--- src/rtl/ped_xing_ctrl.sv ---
// ped_xing_ctrl: pedestrian-crossing controller with debounced request, clearance and night flash
module ped_xing_ctrl #(
   parameter int TICK_DIV        = 12000000,
   parameter int T_MIN_GREEN     = 4,
   parameter int T_YELLOW        = 3,
   parameter int T_CLEAR         = 1,
   parameter int T_WALK          = 6,
   parameter int T_BLINK         = 4,
   parameter int DEBOUNCE        = 120000,
   parameter int LAMP_ACTIVE_LOW = 1
) (
   input  logic       clk,
   input  logic       rst_n,
   input  logic       btn,
   input  logic       night,
   output logic [2:0] car_lamp,
   output logic [1:0] ped_lamp,
   output logic       req_pending,
   output logic [2:0] state
);
   typedef enum logic [2:0] {
      GREEN  = 3'd0,
      YELLOW = 3'd1,
      CLR1   = 3'd2,
      WALK   = 3'd3,
      BLINK  = 3'd4,
      CLR2   = 3'd5,
      FLASH  = 3'd6
   } state_t;
   localparam int TM1   = T_MIN_GREEN > T_YELLOW ? T_MIN_GREEN : T_YELLOW;
   localparam int TM2   = TM1 > T_CLEAR ? TM1 : T_CLEAR;
   localparam int TM3   = TM2 > T_WALK ? TM2 : T_WALK;
   localparam int T_MAX = TM3 > T_BLINK ? TM3 : T_BLINK;
   localparam int CW    = $clog2(T_MAX + 1);
   localparam int PW    = $clog2(TICK_DIV);
   localparam int DW    = $clog2(DEBOUNCE + 1);

   state_t        state_q, state_d;
   logic [CW-1:0] cnt_q, cnt_d;
   logic [PW-1:0] pre_q, pre_d;
   logic [DW-1:0] db_cnt_q, db_cnt_d;
   logic [1:0]    btn_s_q, btn_s_d, night_s_q, night_s_d;
   logic          acc_q, acc_d, acc_dly_q, acc_dly_d;
   logic          req_q, req_d, phase_q, phase_d;
   logic [2:0]    car_q, car_d;
   logic [1:0]    ped_q, ped_d;
   logic          tick, db_diff, db_accept, rise, entry;

   // next-state: prescaler, synchronisers, debouncer, request latch, FSM and lamp decode
   always_comb begin
      tick      = pre_q == PW'(TICK_DIV - 1);
      pre_d     = tick ? '0 : pre_q + 1'b1;
      btn_s_d   = {btn_s_q[0], btn};
      night_s_d = {night_s_q[0], night};
      db_diff   = btn_s_q[1] != acc_q;
      db_accept = db_diff && db_cnt_q == DW'(DEBOUNCE - 1);
      db_cnt_d  = (db_diff && !db_accept) ? db_cnt_q + 1'b1 : '0;
      acc_d     = db_accept ? btn_s_q[1] : acc_q;
      acc_dly_d = acc_q;
      rise      = acc_q & ~acc_dly_q;
      state_d   = state_q;
      case (state_q)
         GREEN:   if (tick && cnt_q >= CW'(T_MIN_GREEN - 1))
                     state_d = req_q ? YELLOW : night_s_q[1] ? FLASH : GREEN;
         YELLOW:  if (tick && cnt_q == CW'(T_YELLOW - 1)) state_d = CLR1;
         CLR1:    if (tick && cnt_q == CW'(T_CLEAR - 1)) state_d = WALK;
         WALK:    if (tick && cnt_q == CW'(T_WALK - 1)) state_d = BLINK;
         BLINK:   if (tick && cnt_q == CW'(T_BLINK - 1)) state_d = CLR2;
         CLR2:    if (tick && cnt_q == CW'(T_CLEAR - 1)) state_d = GREEN;
         FLASH:   if (tick && !night_s_q[1]) state_d = GREEN;
         default: state_d = GREEN;
      endcase
      entry   = state_d != state_q;
      cnt_d   = entry ? '0 : (tick && cnt_q != '1) ? cnt_q + 1'b1 : cnt_q;
      phase_d = entry ? 1'b1 : phase_q ^ tick;
      req_d   = (entry && state_d == WALK) ? 1'b0 : req_q | rise;
      car_d   = state_d == GREEN  ? 3'b001 :
                state_d == YELLOW ? 3'b010 :
                state_d == FLASH  ? {1'b0, phase_d, 1'b0} : 3'b100;
      ped_d   = state_d == WALK  ? 2'b01 :
                state_d == BLINK ? {1'b0, phase_d} :
                state_d == FLASH ? 2'b00 : 2'b10;
   end

   // all state registers, cleared asynchronously to the idle car-green state
   always_ff @(posedge clk or negedge rst_n) begin
      if (!rst_n) begin
         state_q   <= GREEN;
         cnt_q     <= '0;
         pre_q     <= '0;
         db_cnt_q  <= '0;
         btn_s_q   <= '0;
         night_s_q <= '0;
         acc_q     <= 1'b0;
         acc_dly_q <= 1'b0;
         req_q     <= 1'b0;
         phase_q   <= 1'b1;
         car_q     <= 3'b001;
         ped_q     <= 2'b10;
      end else begin
         state_q   <= state_d;
         cnt_q     <= cnt_d;
         pre_q     <= pre_d;
         db_cnt_q  <= db_cnt_d;
         btn_s_q   <= btn_s_d;
         night_s_q <= night_s_d;
         acc_q     <= acc_d;
         acc_dly_q <= acc_dly_d;
         req_q     <= req_d;
         phase_q   <= phase_d;
         car_q     <= car_d;
         ped_q     <= ped_d;
      end
   end

   assign car_lamp    = car_q ^ {3{LAMP_ACTIVE_LOW != 0}};
   assign ped_lamp    = ped_q ^ {2{LAMP_ACTIVE_LOW != 0}};
   assign req_pending = req_q;
   assign state       = state_q;
endmodule

--- config.mk ---
export PLATFORM = ihp-sg13g2
export DESIGN_NAME = ped_xing_ctrl
export DESIGN_NICKNAME = d
export VERILOG_FILES = /design/src/rtl/ped_xing_ctrl.sv
export SDC_FILE = /design/constraint.sdc
export NUM_CORES = 1
export LEC_CHECK = 0
export ABC_AREA = 1
export BUFFER_PORTS_ARGS = -buffer_cell sg13g2_buf_1
export CORE_AREA = 24 24 133 136
export DETAILED_ROUTE_END_ITERATION = 10
export DIE_AREA = 0 0 157 160
export GPL_TIMING_DRIVEN = 1
export SLEW_MARGIN = 20
export SYNTH_ARGS = -nofsm -noshare
export SYNTH_HDL_FRONTEND = slang
export SYNTH_SLANG_ARGS = --single-unit
--- constraint.sdc ---
create_clock -name clk -period 3.4 [get_ports clk]
set_clock_uncertainty 0.05 [all_clocks]
set_input_delay 0.68 -clock clk [delete_from_list [all_inputs] [get_ports clk]]
set_output_delay 0.68 -clock clk [all_outputs]
set_load 0.01 [all_outputs]
==> results of run 1 <==
==> layout make-up <==
cell class / instances / area (um2)
inverter: 51 / 278
sequential: 60 / 2940
timing repair buffer: 24 / 174
clock buffer: 17 / 392
fill: 671 / 5740
multi-input combinational: 217 / 1990
clock inverter: 4 / 21.8
==> through the flow <==
stage	cell area (um2)	setup slack [ns]	hold WS, ns	power, mW
6_report	5790	1.33	0.143	1.53
5_1_grt	5790	1.05	0.149	1.58
4_1_cts	5790	1.35	0.145	1.54
3_5_place_dp	5380	1.36	0.137	0.981
3_3_place_gp	5380	1.45	0.135	0.980
2_1_floorplan	5220	1.69	0.134	0.968
==> worst max-delay path: cells and delay by family (launching register included) <==
family / cells / cell delay [ns]
DFF: 1 / 0.21
and+or+nand+nor: 12 / 1.69
==> power by group <==
group,switching (mW),internal [mW]
logic,0.0124,0.00422
clock network,0.199,0.357
registers,0.00138,0.953
total,0.213,1.31
==> state kept, by name, indices dropped and copies added, names as in the netlist <==
name	cells
db_cnt_q	17
btn_s_q	2
cnt_q	3
state	3
ped_q	2
req_pending	1
phase_q	1
acc_dly_d	1
night_s_q	2
acc_dly_q	1
pre_q	24
car_q	3
==> layout by cell type (no fill, tap or decap) <==
cell	count
nand2_1	39
nor2b_1	11
nor2_2	2
nor2_1	47
nor4_1	5
nor2b_2	4
buf_1	24
nor3_1	39
nand2_2	8
buf_8	16
nand2b_1	1
inv_1	55
mux2_1	1
nor3_2	5
nand3_1	20
nand4_1	9
xnor2_1	10
buf_4	1
dfrbpq_1	60
a21oi_1	7
o21ai_1	4
xor2_1	3
and2_1	2
==> layer usage <==
metal	GRT usage, %	wire [um]	up-vias	share of wire (%)
Metal3	7.96	3560	20	48
Metal5	0	0	-	0
Metal1	-	-	1198	-
Metal4	0	74	0	0.99
Metal2	10.2	3850	986	51
==> worst max path at each step <==
stage | startpoint | to | slack, ns
floorplan | pre_q[0] | pre_q[22] | 1.69
global placement | pre_q[19] | car_q[1] | 1.45
detailed placement | pre_q[0] | ped_q[0] | 1.36
CTS | pre_q[0] | car_q[1] | 1.35
global route | pre_q[0] | ped_q[0] | 1.05
finish | pre_q[0] | car_q[1] | 1.33
==> logic make-up after synthesis <==
group	after synthesis	share of synthesized area, %
and+or+nand+nor	192	32.2
buffers and inverters	53	5.60
muxes	1	0.348
DFF	60	56.3
AOI/OAI and AO/OA	11	1.91
xor gates and xnor gates	13	3.62
==> impl_metrics.yaml, run 1 <==
synth:
  syn_area_mm2: 0.00522
  synth_cells: 330
  ys_seq_area_share_pct: 56.3
  synth_cell_type_count: 21
  ys_top_cells_by_count: "dfrbpq_1 (60), inv_1 (51), nor2_1 (47), nand2_1 (39), nor3_1 (39)"
  yosys_warnings: 1
  synth.area.top_cells: "dfrbpq_1 (56%), nor3_1 (6.8%), nor2_1 (6.5%)"
  synth.most_common_cell: "dfrbpq_1"
  yosys.area.top_type: "dfrbpq_1"
  syn-num-nets: 334
  netlist.area_leader.share_pct: 56.3
  synth_seq_cells: 60
  synth_ff_type: "dfrbpq_1"
  syn_area_per_cell_um2: 15.8
worst_setup_path:
  setup.worst_path.class: "flip-flop to flip-flop"
  r2r_end: "car_q[1]"
  cp.required_ns: 3.56
  rr_startpoint: "pre_q[0]"
  crit_path_start_kind: "flip-flop"
  critPathMaxStageDelay_ns: 0.42
  critPathMaxFanout: 8
  cp_cell_sequence: "nand2_2 -> nor3_2 -> nand4_1 -> nor3_1 -> nand2b_1 -> nand2_1 -> nor2b_1 -> nand4_1 -> nand2_1 -> nand3_1 -> nand2_1 -> nand2_1"
  cp.arrival_ns: 2.23
  slowest_stage: "nor3_1"
  cp-end-kind: "flip-flop"
  reg2reg_depth: 12
  cp_common_cell: "nand2_1"
  reg2reg_slack_ns: 1.33
routing:
  num_vias: 2204
  dr.pass1.iters: 4
  avgRoutedWirePerCell_um: 20.0
  ant_nets: 0
  drc: 0
  wl_um: 7480
  drt-initial-drc-count: 105
  via_per_inst: 5.91
worst_hold_path:
  hold_end: "btn_s_q[1]"
  worstHoldPathType: "flip-flop to flip-flop"
  min-delay-start: "btn_s_q[0]"
  min_delay_path_depth: 0
cells_and_area:
  post-route-util_pct: 50.2
  layoutNonFillerInstCount: 373
  diodes: 0
  drive_gt1_share_pct: 9.65
  nets: 375
  syn_to_final_growth_pct: 11.0
place:
  dp_hpwl_um: 5630
  port_buffers: 12
  place_congestion: 0.467
  dpl.cell_count: 352
global_route:
  grt_util_all_layers_pct: 4.49
  grt_max_degree: 17
  antenna_found_initial: 0
  grt.overflow.total: 0
  grt_pass1_wl_um: 13000
  first_global_vias: 2303
clock_tree:
  cts.clk_slew.worst_paths_ns: 0.03
  cts_buffers: 17
  cts_tree: "built"
  postCtsHoldBufs: 0
  cts_resized: 0
  cts-htree-levels: 4
  root_buffer: "buf_4"
  clk_path_buf_depth: 2
  clock_latency_ns: 0.33
  cts_setup_buffers: 0
  clock-sinks: 60
timing:
  drv_fanout: 1
  rsz0062_at_grt: "no"
  setup_violations: 0
  fmax_mhz: 484
  tightest_slew_ns: 0.471
  finalCritPeriodShare_pct: 60.8
  drv_slew: 0
  setup_tns_ns: 0
  hold_violations: 0
  min_period_ns: 2.07
  max_slew_margin_pct: 81.2
die:
  core_area_mm2: 0.0115
  start_util_pct: 45.2
  tapCellCount: 0
  die_h_um: 160
  num_rows: 28
  io_pins: 13
  dieArea_mm2: 0.0251
  die_w_um: 157
run:
  maxCapViolations: 0
status:
  outcome: "finished, violations left"
  violations: "max-fanout violations"
pwr:
  power.leakage_nw: 383
  vdd_drop_max_uv: 3460
  pwr_density_cell_mw_per_mm2: 264
(Power assumes the default switching activity.)
==> run 2: changes to the inputs <==
Settings changed: PLACE_DENSITY set to 0.65.
Clock period 3.4 ns to 1.84 ns, I/O delays scaled along.
==> run 2 against run 1 <==
  * The run still ends with max-fanout violations unresolved
  * Maximum frequency increased by 15%
  * Die area unchanged
  * Via count up 3.3%
  * Final cell count grew 11%
  * Cell area rose by 7.3%
  * Register-to-register slack worse by 1.3 ns
  * First-iteration DRC count rose by 0.95%
  * Critical path depth increased by 3
  * Clock power grew 83%
  * Power is 84% higher
  * Setup slack lost 1.3 ns
  * Combinational power increased by 94%
  * Largest power group unchanged
  * Highest routed layer unchanged
==> impl_metrics.yaml, run 2 (synthesized netlist as in run 1, its figures left out) <==
clock_tree:
  clock_latency_ns: 0.33
  clock-sinks: 60
  cts.clk_slew.worst_paths_ns: 0.03
  root_buffer: "buf_4"
  postCtsHoldBufs: 0
  clk_path_buf_depth: 2
  cts_tree: "built"
  cts-htree-levels: 4
  cts_buffers: 17
die:
  dieArea_mm2: 0.0251
  die_h_um: 160
  start_util_pct: 45.2
  die_w_um: 157
  core_area_mm2: 0.0115
  tapCellCount: 0
  io_pins: 13
  num_rows: 28
global_route:
  antenna_found_initial: 0
  grt_max_degree: 17
  grt_pass1_wl_um: 12900
  first_global_vias: 2330
  grt.overflow.total: 0
  grt_util_all_layers_pct: 4.53
timing:
  tightest_slew_ns: 0.228
  min_period_ns: 1.79
  drv_slew: 0
  hold_violations: 0
  setup_violations: 0
  setup_tns_ns: 0
  drv_fanout: 1
  finalCritPeriodShare_pct: 97.3
  hold_ws_ns: 0.0720
  worst_slack_ns: 0.0504
  rsz0062_at_grt: "yes"
  fmax_mhz: 559
  max_slew_margin_pct: 90.9
cells_and_area:
  top_register: "pre_q"
  nets: 415
  final_cell_mix: "buf_1 (59), dfrbpq_1 (58), inv_1 (53)"
  post-route-util_pct: 53.9
  final_area_mm2: 0.00622
  diodes: 0
  drive_gt1_share_pct: 16.7
  syn_to_final_growth_pct: 19.1
  top_regs: "pre_q (24), db_cnt_q (17)"
  largest_register_ffs: 24
  fill_cells: 649
  layout_commonest_cell: "buf_1"
place:
  place_area_mm2: 0.00552
  port_buffers: 12
  dpl_worst_slack_ns: 0.00709
  place_congestion: 0.479
  dp_hpwl_um: 5740
worst_setup_path:
  critPathTopFamily: "simple AND/OR/NAND/NOR gates"
  cp_cell_sequence: "nand2_2 -> nor3_2 -> nand3_1 -> nor3_2 -> buf_2 -> nand3_1 -> buf_2 -> nor3_2 -> nor2_1 -> nand3_1 -> nand2_1 -> nand2_2 -> nand3_1 -> nand2_2 -> nand2_2"
  crit_path_start_kind: "flip-flop"
  slowest_stage: "dfrbpq_2"
  setup.worst_path.class: "flip-flop to flip-flop"
  cp.arrival_ns: 1.95
  cp.required_ns: 2.00
  reg2reg_slack_ns: 0.05
  path_buf_inv: 2
  critPathMaxFanout: 3
  critPathMaxStageDelay_ns: 0.19
  cp-end-kind: "flip-flop"
routing:
  drc: 0
  dr.pass1.iters: 4
  via_per_inst: 5.51
  wl_um: 7840
  ant_nets: 0
  wl_metal2_um: 4170
  drt-initial-drc-count: 106
  route.metal3.wl_um: 3600
  wl_metal4_um: 79
  num_vias: 2276
  avgRoutedWirePerCell_um: 19.0
pwr:
  p_sw_share_pct: 13.7
  power_frac_seq_pct: 62.6
  pwr_density_cell_mw_per_mm2: 453
  clockPowerShare_pct: 36.2
  p_sw_mw: 0.387
  pwr-share-comb_pct: 1.1
  vdd_drop_max_uv: 5210
  power.leakage_nw: 360
  internal-power_mw: 2.43
run:
  maxCapViolations: 0
status:
  violations: "max-fanout violations"
  outcome: "finished, violations left"
worst_hold_path:
  worstHoldPathType: "input pin to flip-flop"
[run 2: cell count changes in the layout (fill, tap and decap cells not counted), sizes merged]
cell,delta
buf,+40
[run 2: area by class of cell]
| class | count | area, um2 | area share [%] |
|---|---|---|---|
| Clock buffer | 17 | 392 | 6.30 |
| Clock inverter | 4 | 21.8 | 0.350 |
| Inverter | 51 | 281 | 4.52 |
| Multi-Input combinational cell | 217 | 2100 | 33.8 |
| Sequential cell | 60 | 2940 | 47.3 |
| Timing Repair Buffer | 64 | 479 | 7.71 |
[run 2: repair_timing]
| item | 4_1_cts | 5_1_grt |
|---|---|---|
| endpoints found under the setup margin | 1 | 19 |
| setup buffers | 0 | 22 |
| pin swaps | 0 | 16 |
| gates resized for setup | 1 | 30 |
[run 2: power by group through the flow]
stage	combinational (mW)	sequential (mW)	clock [mW]
3_5_place_dp	0.0327	1.78	0
5_1_grt	0.0364	1.76	1.10
6_report	0.0322	1.77	1.02
2_1_floorplan	0.00761	1.78	0
4_1_cts	0.0331	1.76	1.04
3_3_place_gp	0.0323	1.78	0
[run 2: per-layer routing]
metal | track usage (%) | vias to the layer above | part of all wire (%)
Metal5 | 0 | - | 0
Metal4 | 0 | 0 | 1.0
Metal3 | 7.93 | 19 | 46
Metal2 | 10.4 | 976 | 53
Metal1 | - | 1281 | -
[run 2: final timing paths]
check                               endpoint    startpoint  depth (start not counted)
worst max-delay path                ped_q[0]      pre_q[0]                         15
worst min-delay path              btn_s_q[0]           btn                          1
worst max register to register      ped_q[0]      pre_q[0]                         15
worst min register to register  night_s_q[1]  night_s_q[0]                          0
max in group asynchronous           pre_q[0]         rst_n                          3
min in group asynchronous           car_q[0]         rst_n                          1
[run 2: per-stage QoR]
| stage | cells | power (mW) |
|---|---|---|
| floorplan | 330 | 1.79 |
| global placement | 371 | 1.81 |
| detailed placement | 371 | 1.81 |
| CTS | 392 | 2.84 |
| global route | 413 | 2.90 |
| finish | 413 | 2.82 |
==> run 3: changes to the inputs <==
Settings changed: PLACE_DENSITY 0.65 to not set.
Clock period 1.84 ns to 2 ns, I/O delays scaled along.
==> run 3 against run 2 <==
  * The flow still finishes with violations (max-fanout violations)
  * Clock power shrank 8%
  * First-iteration DRC count shrank 7.5%
  * Final cell count shrank 6.5%
  * Flip-flop and latch count is the same
  * Clock-buffer cell count is the same
  * Non-clock buffer count shrank 27
  * Critical path type unchanged
  * Largest cell class unchanged
==> impl_metrics.yaml, run 3 (synthesized netlist as in run 1, its figures left out) <==
status:
  outcome: "finished, violations left"
  violations: "max-fanout violations"
clock_tree:
  cts_buffers: 17
  root_buffer: "buf_4"
  cts.clk_slew.worst_paths_ns: 0.03
  cts_tree: "built"
  clk_path_buf_depth: 2
  clock-sinks: 60
  clock_latency_ns: 0.33
  cts-htree-levels: 4
timing:
  rsz0062_at_grt: "yes"
  fmax_mhz: 556
  min_period_ns: 1.80
  finalCritPeriodShare_pct: 90.0
  drv_fanout: 1
  max_slew_margin_pct: 90.8
  drv_slew: 0
  hold_violations: 0
  setup_violations: 0
  hold_ws_ns: 0.103
  tightest_slew_ns: 0.230
die:
  die_h_um: 160
  tapCellCount: 0
  start_util_pct: 45.2
  die_w_um: 157
  num_rows: 28
  io_pins: 13
  dieArea_mm2: 0.0251
  core_area_mm2: 0.0115
pwr:
  pwr_density_cell_mw_per_mm2: 439
  power.leakage_nw: 380
  vdd_drop_max_uv: 4190
cells_and_area:
  top_register: "pre_q"
  diodes: 0
  layout_commonest_cell: "dfrbpq_1"
  top_regs: "pre_q (24), db_cnt_q (17)"
  fill_cells: 650
  final_area_mm2: 0.00591
  seqCellArea_mm2: 0.00294
  largest_register_ffs: 24
  syn_to_final_growth_pct: 13.2
  multiInputGateArea_mm2: 0.00200
  final_cell_mix: "dfrbpq_1 (60), inv_1 (55), nor2_1 (46)"
  drive_gt1_share_pct: 10.6
  nets: 388
run:
  maxCapViolations: 0
routing:
  via_per_inst: 5.65
  wl_um: 7240
  dr.pass1.iters: 4
  maxUsedRoutingLayer: "Metal4"
  ant_nets: 0
  wl_metal2_um: 3650
  avgRoutedWirePerCell_um: 18.7
  route.metal3.wl_um: 3500
  drt-initial-drc-count: 98
  num_vias: 2180
  drc: 0
  wl_metal4_um: 89
place:
  port_buffers: 12
  dp_hpwl_um: 5530
  place_congestion: 0.470
  place_area_mm2: 0.00545
worst_setup_path:
  rr_startpoint: "pre_q[0]"
  crit_path_start_kind: "flip-flop"
  cp.required_ns: 2.15
  cp.arrival_ns: 1.95
  critPathMaxFanout: 4
  cp-end-kind: "flip-flop"
  cp-startpoint: "pre_q[0]"
  setup.worst_path.class: "flip-flop to flip-flop"
global_route:
  grt_max_degree: 17
  grt_pass1_wl_um: 12400
  antenna_found_initial: 0
  grt.overflow.total: 0
  grt_util_all_layers_pct: 4.39
  first_global_vias: 2303
worst_hold_path:
  worstHoldPathType: "input pin to flip-flop"
  min-delay-start: "btn"
run 3: final timing paths:
path | to | slack, ns | cells after the start
worst min-delay path | btn_s_q[0] | 0.10 | 1
worst max register to register | pre_q[22] | 0.20 | 14
max in group asynchronous | pre_q[2] | 1.13 | 3
min in group asynchronous | cnt_q[2] | 0.34 | 1
worst min register to register | night_s_q[1] | 0.14 | 0
worst max-delay path | pre_q[22] | 0.20 | 14
run 3: metal layers:
layer / vias up / track usage, %
Metal2: 939 / 9.87
Metal4: 0 / 0.0532
Metal5: - / 0
Metal3: 18 / 7.80
Metal1: 1223 / -
run 3: area by class of cell:
class,instances,area share (%)
Sequential cell,60,49.8
Multi-Input combinational cell,217,33.9
Clock buffer,17,6.64
Inverter,51,4.70
Timing Repair Buffer,37,4.58
Clock inverter,4,0.369
run 3: worst max-delay path, cell delays in order (launching register included):
cell	delay, ns
dfrbpq_1	0.20
nand2_2	0.08
nor3_2	0.09
nand3_1	0.19
nor2_1	0.11
nand2_2	0.08
nor3_2	0.14
nand2_2	0.08
nor2_2	0.09
nand2_2	0.08
nor3_2	0.15
nand2_2	0.10
nor2_2	0.08
nand2_2	0.06
xnor2_1	0.09
run 3: power by group:
part	internal, mW	switching (mW)
Clock	0.607	0.334
Combinational	0.00767	0.0211
Sequential	1.62	0.00222
Total	2.23	0.357
run 3: repair_timing:
item                                    4_1_cts  5_1_grt
setup buffers                                 0        4
hold buffers                                  0        0
endpoints found under the hold margin         0        0
gates resized for setup                       0        4
endpoints found under the setup margin        0        8
run 3: stage by stage:
step	power [mW]	setup TNS (ns)	setup slack [ns]	util, %	cells
floorplan	1.65	0	0.295	-	330
global placement	1.67	0	0.174	47.2	361
detailed placement	1.67	0	0.136	47.2	361
CTS	2.62	0	0.126	50.8	382
global route	2.67	-0.0127	-0.0113	51.2	386
finish	2.59	0	0.200	51.2	386
